[src/rtl/urv_writeback.sv]
// uRV writeback stage: drives the register file write port and bypass path,
// waits for data-memory load responses and aligns/extends the returned word.
module urv_writeback #(
    parameter int g_load_timeout = 255
) (
    input  logic        clk_i,
    input  logic        rst_i,
    input  logic        x_valid_i,
    input  logic [4:0]  x_rd_i,
    input  logic [31:0] x_rd_value_i,
    input  logic        x_rd_write_i,
    input  logic        x_load_i,
    input  logic [2:0]  x_fun_i,
    input  logic [1:0]  x_dm_addr_lsb_i,
    input  logic        dm_load_done_i,
    input  logic [31:0] dm_data_l_i,
    output logic        w_stall_o,
    output logic [4:0]  w_rd_o,
    output logic [31:0] w_rd_value_o,
    output logic        w_rd_store_o,
    output logic        w_bypass_rd_write_o,
    output logic [31:0] w_bypass_rd_value_o,
    output logic        w_load_fault_o
);

    typedef enum logic {IDLE, LOAD_WAIT} state_t;

    // The last LOAD_WAIT cycle is the one where the counter equals limit-1.
    localparam logic [7:0] LIMIT = 8'(g_load_timeout - 1);

    state_t      state;
    logic [7:0]  cnt;
    logic [2:0]  fun;
    logic [1:0]  lsb;

    function automatic logic [31:0] align_load(input logic [2:0]  f,
                                               input logic [1:0]  a,
                                               input logic [31:0] d);
        logic [7:0]  b;
        logic [15:0] h;
        logic [31:0] r;
        b = d[8*a +: 8];
        h = a[1] ? d[31:16] : d[15:0];
        case (f)
            3'b000:  r = {{24{b[7]}}, b};
            3'b001:  r = {{16{h[15]}}, h};
            3'b100:  r = {24'd0, b};
            3'b101:  r = {16'd0, h};
            default: r = d;
        endcase
        return r;
    endfunction

    assign w_stall_o = (state == LOAD_WAIT);

    always_ff @(posedge clk_i or negedge rst_i) begin
        if (!rst_i) begin
            state               <= IDLE;
            cnt                 <= 8'd0;
            fun                 <= 3'd0;
            lsb                 <= 2'd0;
            w_rd_o              <= 5'd0;
            w_rd_value_o        <= 32'd0;
            w_rd_store_o        <= 1'b0;
            w_bypass_rd_write_o <= 1'b0;
            w_bypass_rd_value_o <= 32'd0;
            w_load_fault_o      <= 1'b0;
        end else begin
            w_rd_store_o        <= 1'b0;
            w_bypass_rd_write_o <= 1'b0;
            w_load_fault_o      <= 1'b0;
            case (state)
                IDLE: begin
                    if (x_valid_i) begin
                        w_rd_o <= x_rd_i;
                        fun    <= x_fun_i;
                        lsb    <= x_dm_addr_lsb_i;
                        if (x_load_i) begin
                            if (x_rd_write_i) begin
                                state <= LOAD_WAIT;
                                cnt   <= 8'd0;
                            end
                        end else if (x_rd_write_i) begin
                            w_rd_store_o        <= (x_rd_i != 5'd0);
                            w_bypass_rd_write_o <= (x_rd_i != 5'd0);
                            w_rd_value_o        <= x_rd_value_i;
                            w_bypass_rd_value_o <= x_rd_value_i;
                        end
                    end
                end
                LOAD_WAIT: begin
                    // A done on the limit cycle still completes the load.
                    if (dm_load_done_i) begin
                        w_rd_store_o <= (w_rd_o != 5'd0);
                        w_rd_value_o <= align_load(fun, lsb, dm_data_l_i);
                        state        <= IDLE;
                    end else if (cnt == LIMIT) begin
                        w_load_fault_o <= 1'b1;
                        state          <= IDLE;
                    end else begin
                        cnt <= cnt + 8'd1;
                    end
                end
                default: state <= IDLE;
            endcase
        end
    end

endmodule

[config.mk]
export PLATFORM = ihp-sg13g2
export DESIGN_NAME = urv_writeback
export DESIGN_NICKNAME = d
export VERILOG_FILES = /design/src/rtl/urv_writeback.sv
export SDC_FILE = /design/constraint.sdc
export NUM_CORES = 1
export LEC_CHECK = 0
export BUFFER_PORTS_ARGS = -buffer_cell sg13g2_buf_2
export CELL_PAD_IN_SITES_DETAIL_PLACEMENT = 1
export CELL_PAD_IN_SITES_GLOBAL_PLACEMENT = 1
export CORE_MARGIN = 18
export CORE_UTILIZATION = 37
export CTS_CLUSTER_DIAMETER = 40
export DETAILED_ROUTE_END_ITERATION = 10
export PLACE_DENSITY = 0.85
export SLEW_MARGIN = 15
export SYNTH_ARGS = -nofsm -noshare
export SYNTH_HDL_FRONTEND = slang
export SYNTH_SLANG_ARGS = --single-unit
export TNS_END_PERCENT = 20
[constraint.sdc]
create_clock -name clk_i -period 1.1 [get_ports clk_i]
set_input_delay 0 -clock clk_i [delete_from_list [all_inputs] [get_ports clk_i]]
set_output_delay 0 -clock clk_i [all_outputs]
set_load 0.02 [all_outputs]
# ---- Yosys cells after proc, flatten, opt, wreduce, memory -nomap -nowiden
# Cells that the tools add are included.
dict set report op_classes {
  add_sub_neg 1
  eq_ne 11
  shift 1
  mux 28
  bitwise_logic 2
  n_reduce_logical 7
}
# operator n
set op_table {}
lappend op_table {{32-bit two-way mux} 4}
lappend op_table {{32-bit one-hot mux with 4 select lines} 1}
lappend op_table {{32-bit one-hot mux with 2 select lines} 1}
lappend op_table {{8-bit two-way mux} 5}
lappend op_table {{32-bit by 6-bit variable part select with 8-bit output} 1}
lappend op_table {{16-bit two-way mux} 1}
lappend op_table {{8-bit one-hot mux with 2 select lines} 1}
lappend op_table {{2-bit != test (second input constant)} 7}
lappend op_table {{1-bit two-way mux} 13}
lappend op_table {{5-bit nonzero test} 2}
lappend op_table {{8-bit by 1-bit adder with 8-bit output (second input constant)} 1}
lappend op_table {{8-bit equality test (second input constant)} 1}
lappend op_table {{4-bit AND reduction} 2}
lappend op_table {{3-bit equality test (second input constant)} 2}
lappend op_table {{5-bit AND reduction} 1}
lappend op_table {{1-bit one-hot mux with 2 select lines} 2}
lappend op_table {{3-bit by 1-bit equality test with 1-bit output (second input constant)} 1}
lappend op_table {{3-bit logical NOT} 1}
lappend op_table {{1-bit NOT} 2}
lappend op_table {{2-bit AND reduction} 1}
dict set report word_totals {
  ff_bits 86
  input_bits 80
  output_inout_bits 73
  wordCells 60
}

# ---- Depth between registers and ports, before layout
# Gate-level depths: netlist of run 1.
dict set report logic_depth {
  ltp_word 5
  ltp_mapped 9
  depth_no_buf 5
}

# ---- Worst setup path before layout of run 1
# OpenSTA, ideal clock, no wires.
dict set report synth_timing {
  path_kind {reg2reg}
  startpoint {reg state, in the netlist w_stall_o}
  endpoint {reg w_rd_value_o[16]}
  setup_time_ps 128
  arrival_ps 1022
  required_time_ps 972
  setup_slack_ps -50
  path_stages_with_launch 10
  path_buffers 4
  period_less_slack_ps 1150
  path_cell_list {dfrbpq_1 > buf_4 > nor2b_2 > and3_1 > buf_2 > nand2b_1 > buf_8 > buf_8 > o21ai_1 > o21ai_1}
}
dict set report synth_between {
  elab_chain_cells 3
  word_cells_on_any_way 7
  cone_classes {eq/ne: 4; mux: 1; bitwise: 1; reduce/logical: 1}
}
# item line
set synth_lines {}
lappend synth_lines {{start: declaration} 31} ;# state_t state;
lappend synth_lines {{start signal: assignment} 58} ;# state <= IDLE;
lappend synth_lines {{start signal: assignment} 80} ;# state <= LOAD_WAIT;
lappend synth_lines {{start signal: assignment} 96} ;# state <= IDLE;
lappend synth_lines {{1-bit NOT (no line)} -}
lappend synth_lines {{2-bit != test (no line)} -}
lappend synth_lines {{4-bit AND reduction (no line)} -}
lappend synth_lines {{end signal: assignment} 86} ;# w_rd_value_o <= x_rd_value_i;
lappend synth_lines {{end signal: assignment} 95} ;# w_rd_value_o <= align_load(fun, lsb, dm_data_l_i);
lappend synth_lines {{end: declaration} 19} ;# output logic [31:0] w_rd_value_o,
# Several ways; a longest one is shown, not always the timed one.
# A chain may end at the register's enable or synchronous reset.

# ---- Worst setup path after layout of run 1
dict set report layout_timing {
  startpoint {reg cnt[4]}
  endpoint {reg cnt[5]}
}
dict set report layout_between {
  elab_chain_cells 4
  word_cells_on_any_way 7
  cone_classes {add/sub: 1; eq/ne: 2; mux: 3; reduce/logical: 1}
}
# item line
set layout_lines {}
lappend layout_lines {{start: declaration} 32} ;# logic [7:0] cnt;
lappend layout_lines {{start signal: assignment} 101} ;# cnt <= cnt + 8'd1;
lappend layout_lines {{8-bit by 1-bit adder with 8-bit output} 101}
lappend layout_lines {{8-bit two-way mux} 97} ;# end else if (cnt == LIMIT) begin
lappend layout_lines {{8-bit two-way mux} 93} ;# if (dm_load_done_i) begin
lappend layout_lines {{8-bit one-hot mux with 2 select lines} 72} ;# case (state)
# Several ways; a longest one is shown, not always the timed one. The select of a mux whose other input is x is not followed.

==> key figures, run 1 <==
Critical path
  – Crit-path cells: and4_1 -> nand4_1 -> buf_2 -> a22oi_1 -> buf_2 -> o21ai_1 -> o21ai_1
  – Setup crit end kind: register
  – Crit path DAT: 1290 ps
  – Setup CP Type: register to register
  – Critical-path top delay cell: dfrbpq_2
  – Largest delay share family, worst path: simple AND/OR/NAND/NOR gates
  – CP Max Fanout: 4
  – Max incr delay on CP: 200 ps
  – CP Launch Type: register
  – Req. time, crit path: 1260 ps
  – Critical path buffers and inverters: 2

Place
  – DP Worst Slack: -52.2 ps
  – Number of port buffers: 152
  – Post-DP HPWL: 18400 um
  – GPL Wtd Cong: 0.546

Logic synthesis
  – Syn. warnings: 1
  – Syn nets: 510
  – Cell variety after synth: 29
  – Post-Syn Instances: 430
  – Main synth FF type: dfrbpq_1
  – Synth top area share: 54.2%
  – Avg Cell Area, Syn: 18.1 um^2
  – Synthesized area: 7770 um^2
  – Leading area contributor after synthesis: dfrbpq_1
  – Largest cells by area after synthesis: dfrbpq_1 54%, mux2_1 10%, o21ai_1 7.2%, nand2_1 4.9%, a21o_1 3.4%
  – Synthesized flop and latch total: 86
  – Sequential fraction of the synthesis area: 54.2%

Power and ir drop
  – Leak pwr: 599 nW
  – Total power divided by cell area: 941 nW/um^2
  – Max VDD drop: 21.4 mV

Finish
  – ANT cells: 0
  – FILL cells: 1352
  – Most frequent cells in the layout: 176 x buf_2, 78 x dfrbpq_1, 62 x o21ai_1
  – Area grow syn2layout: 48.6%
  – Final net count: 799
  – Most common cell after layout, fill and taps aside: buf_2
  – Share of layout cells above drive strength 1: 32.5%

Timing
  – RSZ-0062 raised after global routing: yes
  – Max-fanout violation count: 1
  – Final Hold Fails: 0
  – Final WS setup: -31.6 ps
  – Fin Setup TNS: -117 ps
  – Setup skew after layout: 2.37 ps
  – Fin crit share: 103%
  – Max frequency: 884 MHz
  – Worst rel slew slack: 90.4%
  – Final Slew Violations: 0
  – Slew of the pin with the lowest slew margin: 241 ps
  – Setup violators final: 10
  – Crit path time final: 1130 ps

Die
  – N_taps: 0
  – Die extent in x: 181 um
  – # rows: 38
  – Ports: 153
  – Die H: 181 um
  – Core area: 20800 um^2
  – Starting density of the core: 37.5%
  – Die area: 32700 um^2

Clock tree
  – Sink Count: 86
  – Number of buffers created by CTS: 17
  – Clk root buf: buf_8
  – Clock H-tree levels: 4
  – Clk slew on worst S/H paths: 30 ps
  – Max Root-Sink Buffers: 2
  – Skew-Pair Late Insertion Delay: 290 ps
  – TritonCTS clock tree: built

Global routing
  – Remaining Overflow, GRT: 0
  – Pin count of the biggest net entering global routing: 17
  – Vias in the first global route: 4639
  – Initial antenna violation count: 0
  – Global-route wire length before repair: 35700 um
  – Aggregate global-route resource usage: 9.74%

Route
  – Drt wl/cell: 33.2 um
  – Iter 0 DRT Violations: 242
  – Drt pass-1 iters: 4
  – Metal4 WL: 1000 um
  – Vias: 4410
  – Metal3 WL post-DR: 9690 um
  – Post-route Metal2 wirelength: 13500 um
  – Avg Vias per Cell: 6.07
  – DRC Markers: 0
  – Overall routed net length: 24200 um
  – Detail Route Antenna Nets: 0

Run status
  – Status: finished with violations
  – Failing checks: max-fanout violations, negative setup slack

Job
  – Max-Cap Viols: 0

Hold path
  – HP Class: primary input to register
-- sequential cells by signal (all words and copies together), names as in the netlist --
name                 cells
w_rd_o                   5
w_bypass_rd_write_o      1
lsb                      2
w_bypass_rd_value_o     32
w_rd_store_o             1
cnt                      8
w_rd_value_o            32
w_stall_o                1
w_load_fault_o           1
fun                      3
-- routing by layer --
| metal | vias to the layer above | global-route usage [%] | part of all wire (%) |
|---|---|---|---|
| Metal5 | - | 0 | 0 |
| Metal4 | 0 | 0.287 | 4.2 |
| Metal3 | 137 | 14.1 | 40 |
| Metal2 | 2100 | 26.1 | 56 |
| Metal1 | 2173 | - | - |
-- report_power, final --
part           switching (W)  internal, W
combinational        0.00122      0.00103
clock                0.00104      0.00220
sequential          0.000274      0.00510
total                0.00253      0.00833
-- stage by stage --
step	instance area, um^2	power, W	hold slack, ps	cells	utilization [%]
after global placement	9460	0.00729	171	624	45.6
after detailed placement	9460	0.00739	168	624	45.6
after floorplan	7800	0.00639	58.1	430	-
after CTS	11300	0.0108	2.15	715	54.5
after global routing	11600	0.0112	11.1	727	55.7
final	11600	0.0109	19.9	727	55.7
-- logic make-up after synthesis --
group	share of synthesized area [%]
simple gates	12.3
flops	54.2
mux	10.3
compound gates	18.3
buf+inv	4.95
-- final timing paths --
kind | from | slack (ps) | to | cells past startpoint
hold reg to reg | w_rd_value_o[22] | 280 | w_rd_value_o[22] | 2
min in group asynchronous | rst_i | 310 | w_bypass_rd_value_o[10] | 2
max in group asynchronous | rst_i | 300 | cnt[7] | 4
hold / removal | dm_data_l_i[13] | 20 | w_rd_value_o[13] | 3
setup / recovery | cnt[4] | -30 | cnt[5] | 7
setup reg to reg | cnt[4] | -30 | cnt[5] | 7
-- what timing repair did --
| action | CTS | global route |
|---|---|---|
| hold buffers | 54 | 1 |
| resized for setup | 5 | 41 |
| pin swaps | 4 | 17 |
| endpoints found under the hold margin | 84 | 1 |
| cloned | 0 | 0 |
| setup buffers | 10 | 11 |
| setup endpoints to repair | 36 | 58 |
-- area by class of cell --
| class | instances | area, um^2 | area share, % |
|---|---|---|---|
| flip-flops and latches | 86 | 4230 | 36.6 |
| repair buffers | 302 | 3250 | 28.1 |
| multi-input cells | 299 | 3200 | 27.7 |
| clock buffers | 17 | 749 | 6.49 |
| inverters | 13 | 72.6 | 0.628 |
| clock inverters | 10 | 54.4 | 0.471 |
-- cell usage after synthesis, drive strengths merged (13+ instances only) --
library cell	instances
a21o	21
a21oi	27
a22oi	22
buf	32
dfrbpq	86
inv	13
mux2	44
nand2	53
nor2	20
nor2b	15
o21ai	62
-- worst reg2reg max path, stage by stage, from the launching register on --
cell and delay (ps):
dfrbpq_2 200, and4_1 200, nand4_1 90, buf_2 110
a22oi_1 120, buf_2 140, o21ai_1 80, o21ai_1 60
(Power assumes the default switching activity.)
==> run 2: changes to the inputs <==
--- a/config.mk
+++ b/config.mk
@@ -8,11 +8,13 @@
 export BUFFER_PORTS_ARGS = -buffer_cell sg13g2_buf_2
 export CELL_PAD_IN_SITES_DETAIL_PLACEMENT = 1
 export CELL_PAD_IN_SITES_GLOBAL_PLACEMENT = 1
+export CORE_ASPECT_RATIO = 0.9
 export CORE_MARGIN = 18
-export CORE_UTILIZATION = 37
+export CORE_UTILIZATION = 41
 export CTS_CLUSTER_DIAMETER = 40
 export DETAILED_ROUTE_END_ITERATION = 10
-export PLACE_DENSITY = 0.85
+export PLACE_DENSITY = 0.89
+export RECOVER_POWER = 100
 export SLEW_MARGIN = 15
 export SYNTH_ARGS = -nofsm -noshare
 export SYNTH_HDL_FRONTEND = slang
==> constraint.sdc (replaced) <==
create_clock -name clk_i -period 1.3 [get_ports clk_i]
set_input_delay 0 -clock clk_i [delete_from_list [all_inputs] [get_ports clk_i]]
set_output_delay 0 -clock clk_i [all_outputs]
set_load 0.02 [all_outputs]
==> run 2 against run 1 <==
Compared with the run above: the flow finishes with violations (max-fanout violations); wire length is 1.3% lower; global-route usage is 0.82 points higher; clock power is 15% lower; setup slack better by 100 ps; highest routed layer is now Metal5; design area is 5.2% lower; sequential share of layout area is 1.9 points higher; largest power group unchanged; maximum frequency is 8.0% lower; total power is 17% lower; critical path type unchanged.
==> key figures, run 2 (synthesized netlist as in run 1, its figures left out) <==
Run status
  – Status: finished with violations
  – Failing checks: max-fanout violations

Clock tree
  – Number of buffers created by CTS: 17
  – Clock H-tree levels: 4
  – TritonCTS clock tree: built
  – Sink Count: 86
  – Max Root-Sink Buffers: 2
  – Skew-Pair Late Insertion Delay: 300 ps
  – Clk root buf: buf_8
  – Clk slew on worst S/H paths: 30 ps
  – Post CTS Setup Buffer Count: 0

Global routing
  – Global-route wire length before repair: 35700 um
  – Vias in the first global route: 4481
  – Aggregate global-route resource usage: 10.6%
  – Remaining Overflow, GRT: 0
  – Pin count of the biggest net entering global routing: 17
  – Initial antenna violation count: 0

Route
  – Post-route Metal2 wirelength: 13200 um
  – Vias: 4189
  – Iter 0 DRT Violations: 241
  – Drt pass-1 iters: 4
  – Detail Route Antenna Nets: 0
  – Metal3 WL post-DR: 9990 um
  – Overall routed net length: 23900 um
  – Metal4 WL: 704 um
  – Avg Vias per Cell: 6.08
  – DRC Markers: 0
  – Drt wl/cell: 34.6 um

Die
  – # rows: 34
  – Ports: 153
  – Core area: 18600 um^2
  – Starting density of the core: 41.9%
  – Die extent in x: 181 um
  – N_taps: 0
  – Die H: 167 um
  – Die area: 30200 um^2

Finish
  – Fin area: 11000 um^2
  – Most frequent cells in the layout: 110 x buf_1, 94 x buf_2, 86 x dfrbpq_1
  – Final core utilization: 59.0%
  – Most common cell after layout, fill and taps aside: buf_1
  – Share of layout cells above drive strength 1: 18.4%
  – ANT cells: 0
  – Area grow syn2layout: 40.9%
  – Final net count: 761
  – Post-Layout Cell Count: 689
  – Regs by FF count: w_bypass_rd_value_o x32, w_rd_value_o x32, cnt x8

Timing
  – Final WS setup: 70.5 ps
  – RSZ-0062 raised after global routing: yes
  – Final Hold Fails: 0
  – Max-fanout violation count: 1
  – Setup skew after layout: 22.5 ps
  – Max frequency: 813 MHz
  – Final Slew Violations: 0
  – Crit path time final: 1230 ps
  – Setup violators final: 0
  – Slew of the pin with the lowest slew margin: 277 ps
  – Fin crit share: 94.6%
  – Worst rel slew slack: 88.9%

Critical path
  – Critical-path top delay cell: dfrbpq_1
  – R2R Path Start: lsb[1]
  – Setup CP Type: register to register
  – Critical path buffers and inverters: 1
  – Crit path from: lsb[1]
  – Req. time, crit path: 1460 ps
  – Max incr delay on CP: 240 ps
  – CP Launch Type: register
  – CP Max Fanout: 7
  – Crit path DAT: 1390 ps
  – Crit-path cells: mux2_1 -> nand3_1 -> a21oi_2 -> buf_2 -> nor2_1 -> o21ai_1
  – Largest delay share family, worst path: compound AO/OA/AOI/OAI gates
  – Setup crit end kind: register

Job
  – Max-Cap Viols: 0

Place
  – Number of port buffers: 152
  – DP Worst Slack: 10.1 ps
  – GPL Wtd Cong: 0.592
  – Post-DP HPWL: 17800 um
  – Placed cell area: 9410 um^2
  – Inst Count DP: 609

Hold path
  – Worst hold start: dm_data_l_i[12]
  – HP Class: primary input to register

Power and ir drop
  – Total power divided by cell area: 820 nW/um^2
  – Tot Pwr: 0.00898 W
  – Leak pwr: 496 nW
  – Max VDD drop: 8.00 mV
[run 2: per-layer routing]
| metal | part of all wire (%) | GRT usage (%) | vias up |
|---|---|---|---|
| Metal1 | - | - | 2098 |
| Metal2 | 55 | 28.1 | 1998 |
| Metal3 | 42 | 15.5 | 91 |
| Metal4 | 3.0 | 0.148 | 2 |
| Metal5 | 0.021 | 0 | - |
[run 2: final timing paths]
path                            slack [ps]  cells past startpoint                to
worst min register to register         290                      2  w_rd_value_o[16]
worst min-delay path                    10                      3  w_rd_value_o[12]
worst max-delay path                    70                      6  w_rd_value_o[19]
max in group asynchronous              350                      4         w_rd_o[0]
worst max register to register          70                      6  w_rd_value_o[19]
min in group asynchronous              400                      2            fun[0]
[run 2: power breakdown]
group | switching (W) | internal (W)
logic | 0.00101 | 0.000696
clock network | 0.000874 | 0.00186
registers | 0.000229 | 0.00431
total | 0.00211 | 0.00687
[run 2: layout make-up]
| type | instances | area (um^2) |
|---|---|---|
| fillers | 1199 | 7610 |
| flip-flops and latches | 86 | 4210 |
| multi-input cells | 299 | 3180 |
| repair buffers | 264 | 2680 |
| clock buffers | 17 | 749 |
| inverters | 13 | 74.4 |
| clock inverters | 10 | 54.4 |
[run 2: repair_timing]
item | in CTS | in global routing
hold buffers | 53 | 0
resized for setup | 1 | 12
pin swaps | 0 | 1
endpoints found under the hold margin | 79 | 0
endpoints found under the setup margin | 1 | 48
[run 2: per-stage QoR]
stage	setup TNS [ps]	hold slack [ps]
finish	0	14.3
global route	-154	5.23
CTS	0	1.15
detailed placement	0	169
global placement	0	168
floorplan	0	58.1
[run 2: worst register-to-register path: stages, from the launching register on]
cell      delay [ps]
dfrbpq_1         240
mux2_1           190
nand3_1          160
a21oi_2          180
buf_2            150
nor2_1            70
o21ai_1          120
==> run 3: changes to the inputs <==
--- a/config.mk
+++ b/config.mk
@@ -10,10 +10,10 @@
 export CELL_PAD_IN_SITES_GLOBAL_PLACEMENT = 1
 export CORE_ASPECT_RATIO = 0.9
 export CORE_MARGIN = 18
-export CORE_UTILIZATION = 41
+export CORE_UTILIZATION = 37
 export CTS_CLUSTER_DIAMETER = 40
 export DETAILED_ROUTE_END_ITERATION = 10
-export PLACE_DENSITY = 0.89
+export PLACE_DENSITY = 0.85
 export RECOVER_POWER = 100
 export SLEW_MARGIN = 15
 export SYNTH_ARGS = -nofsm -noshare
==> constraint.sdc (replaced) <==
create_clock -name clk_i -period 1.1 [get_ports clk_i]
set_input_delay 0 -clock clk_i [delete_from_list [all_inputs] [get_ports clk_i]]
set_output_delay 0 -clock clk_i [all_outputs]
set_load 0.02 [all_outputs]
==> run 3 against run 2 <==
Compared with the run above: the run ends with max-fanout violations, negative setup slack unresolved; first-iteration DRC count grew 6.2%; setup slack lost 170 ps; register-to-register slack lost 170 ps; total power grew 21%; core utilization shrank 4.1 points; design area grew 3.7%; combinational power grew 25%; clock skew shrank 10 ps; maximum frequency grew 2.4%; worst hold slack gained 3.3 ps; clock-buffer cell count grew 5; via count grew 5.9%; largest power group unchanged.
==> key figures, run 3 (synthesized netlist as in run 1, its figures left out) <==
Run status
  – Status: finished with violations
  – Failing checks: max-fanout violations, negative setup slack

Die
  – Die H: 174 um
  – N_taps: 0
  – Core area: 20700 um^2
  – Starting density of the core: 37.5%
  – # rows: 36
  – Die extent in x: 189 um
  – Die area: 32800 um^2
  – Ports: 153

Timing
  – Max frequency: 832 MHz
  – Crit path time final: 1200 ps
  – Max-fanout violation count: 1
  – Worst rel slew slack: 90.2%
  – Setup skew after layout: 12.1 ps
  – Setup violators final: 24
  – Slew of the pin with the lowest slew margin: 246 ps
  – Final Slew Violations: 0
  – Final WS setup: -101 ps
  – Fin crit share: 109%
  – RSZ-0062 raised after global routing: yes
  – Final Hold Fails: 0

Finish
  – Most frequent cells in the layout: 133 x buf_1, 95 x buf_2, 81 x dfrbpq_1
  – Final net count: 789
  – ANT cells: 0
  – Most common cell after layout, fill and taps aside: buf_1
  – Final core utilization: 54.9%
  – Regs by FF count: w_bypass_rd_value_o x32, w_rd_value_o x32, cnt x8
  – Share of layout cells above drive strength 1: 21.2%
  – Area grow syn2layout: 46.2%

Global routing
  – Aggregate global-route resource usage: 9.77%
  – Pin count of the biggest net entering global routing: 17
  – Vias in the first global route: 4606
  – Initial antenna violation count: 0
  – Global-route wire length before repair: 35600 um
  – Remaining Overflow, GRT: 0

Clock tree
  – Clk slew on worst S/H paths: 30 ps
  – Sink Count: 86
  – Number of buffers created by CTS: 17
  – TritonCTS clock tree: built
  – Skew-Pair Late Insertion Delay: 310 ps
  – Clock H-tree levels: 4
  – Max Root-Sink Buffers: 2
  – Clk root buf: buf_8

Place
  – DP Worst Slack: -75.9 ps
  – Number of port buffers: 152
  – GPL Wtd Cong: 0.552
  – Post-DP HPWL: 17900 um

Route
  – Vias: 4436
  – Overall routed net length: 24700 um
  – Avg Vias per Cell: 6.14
  – Metal4 WL: 1160 um
  – Iter 0 DRT Violations: 256
  – Detail Route Antenna Nets: 0
  – Post-route Metal2 wirelength: 13200 um
  – Metal3 WL post-DR: 10300 um
  – DRC Markers: 0
  – Drt wl/cell: 34.2 um
  – Drt pass-1 iters: 5

Power and ir drop
  – Max VDD drop: 10.4 mV
  – Total power divided by cell area: 953 nW/um^2
  – Leak pwr: 603 nW

Critical path
  – CP Launch Type: register
  – Req. time, crit path: 1270 ps
  – Setup crit end kind: register
  – CP Max Fanout: 5
  – Crit path DAT: 1370 ps
  – Setup CP Type: register to register

Hold path
  – HP Class: primary input to register

Job
  – Max-Cap Viols: 0
## run 3: cell count changes in the layout (fill, tap and decap cells not counted), moves of 5 or more
cell / delta
buf_1: +23
buf_4: +5
dfrbpq_1: -5
dfrbpq_2: +5
nor2_1: -7
nor2_2: +7
## run 3: metrics by stage
step	instances	hold slack (ps)	total power, W	TNS, ps	cell area (um^2)
after global placement	623	166	0.00729	0	9510
after detailed placement	623	172	0.00738	-902	9510
final	722	17.6	0.0108	-1120	11400
after global routing	722	8.74	0.0112	-2320	11400
after CTS	712	4.29	0.0109	-29.4	11300
after floorplan	430	58.1	0.00639	0	7800
## run 3: report_power, final
part	switching, W	internal, W	total [W]
clock	0.00108	0.00226	0.00334
combinational	0.00123	0.000896	0.00213
sequential	0.000267	0.00510	0.00536
## run 3: final timing paths
check | start | end | slack (ps) | depth (start not counted)
max reg2reg | lsb[1] | w_rd_value_o[20] | -100 | 8
max in group asynchronous | rst_i | w_bypass_rd_value_o[16] | 110 | 4
min | dm_data_l_i[9] | w_rd_value_o[9] | 20 | 3
min in group asynchronous | rst_i | w_rd_value_o[8] | 410 | 2
max | lsb[1] | w_rd_value_o[20] | -100 | 8
min reg2reg | w_rd_value_o[4] | w_rd_value_o[4] | 290 | 2
## run 3: layout make-up
class / instances / area, um^2
timing repair buffer: 292 / 3000
clock buffer: 22 / 786
multi-input combinational: 299 / 3220
clock inverter: 10 / 54.4
fill: 1376 / 9340
sequential: 86 / 4220
inverter: 13 / 74.4
## run 3: worst max-delay path, stage by stage, from the launching register on
cell and delay, ps:
dfrbpq_2 210, mux2_1 180, buf_1 90, nand3b_1 180
buf_8 140, buf_1 80, nand2_1 40, nor2_1 50
o21ai_1 110
## run 3: routing by layer
metal,GRT usage [%],up-vias,share of wire [%]
Metal5,0,-,0
Metal4,0.108,0,4.7
Metal3,14.7,158,42
Metal2,25.5,2118,53
Metal1,-,2160,-
## run 3: what timing repair did
action,CTS,global route
hold buffers,54,0
pin swaps,6,32
endpoints found under the hold margin,84,0
gates resized for setup,5,38
setup buffers,3,10
endpoints found under the setup margin,30,46
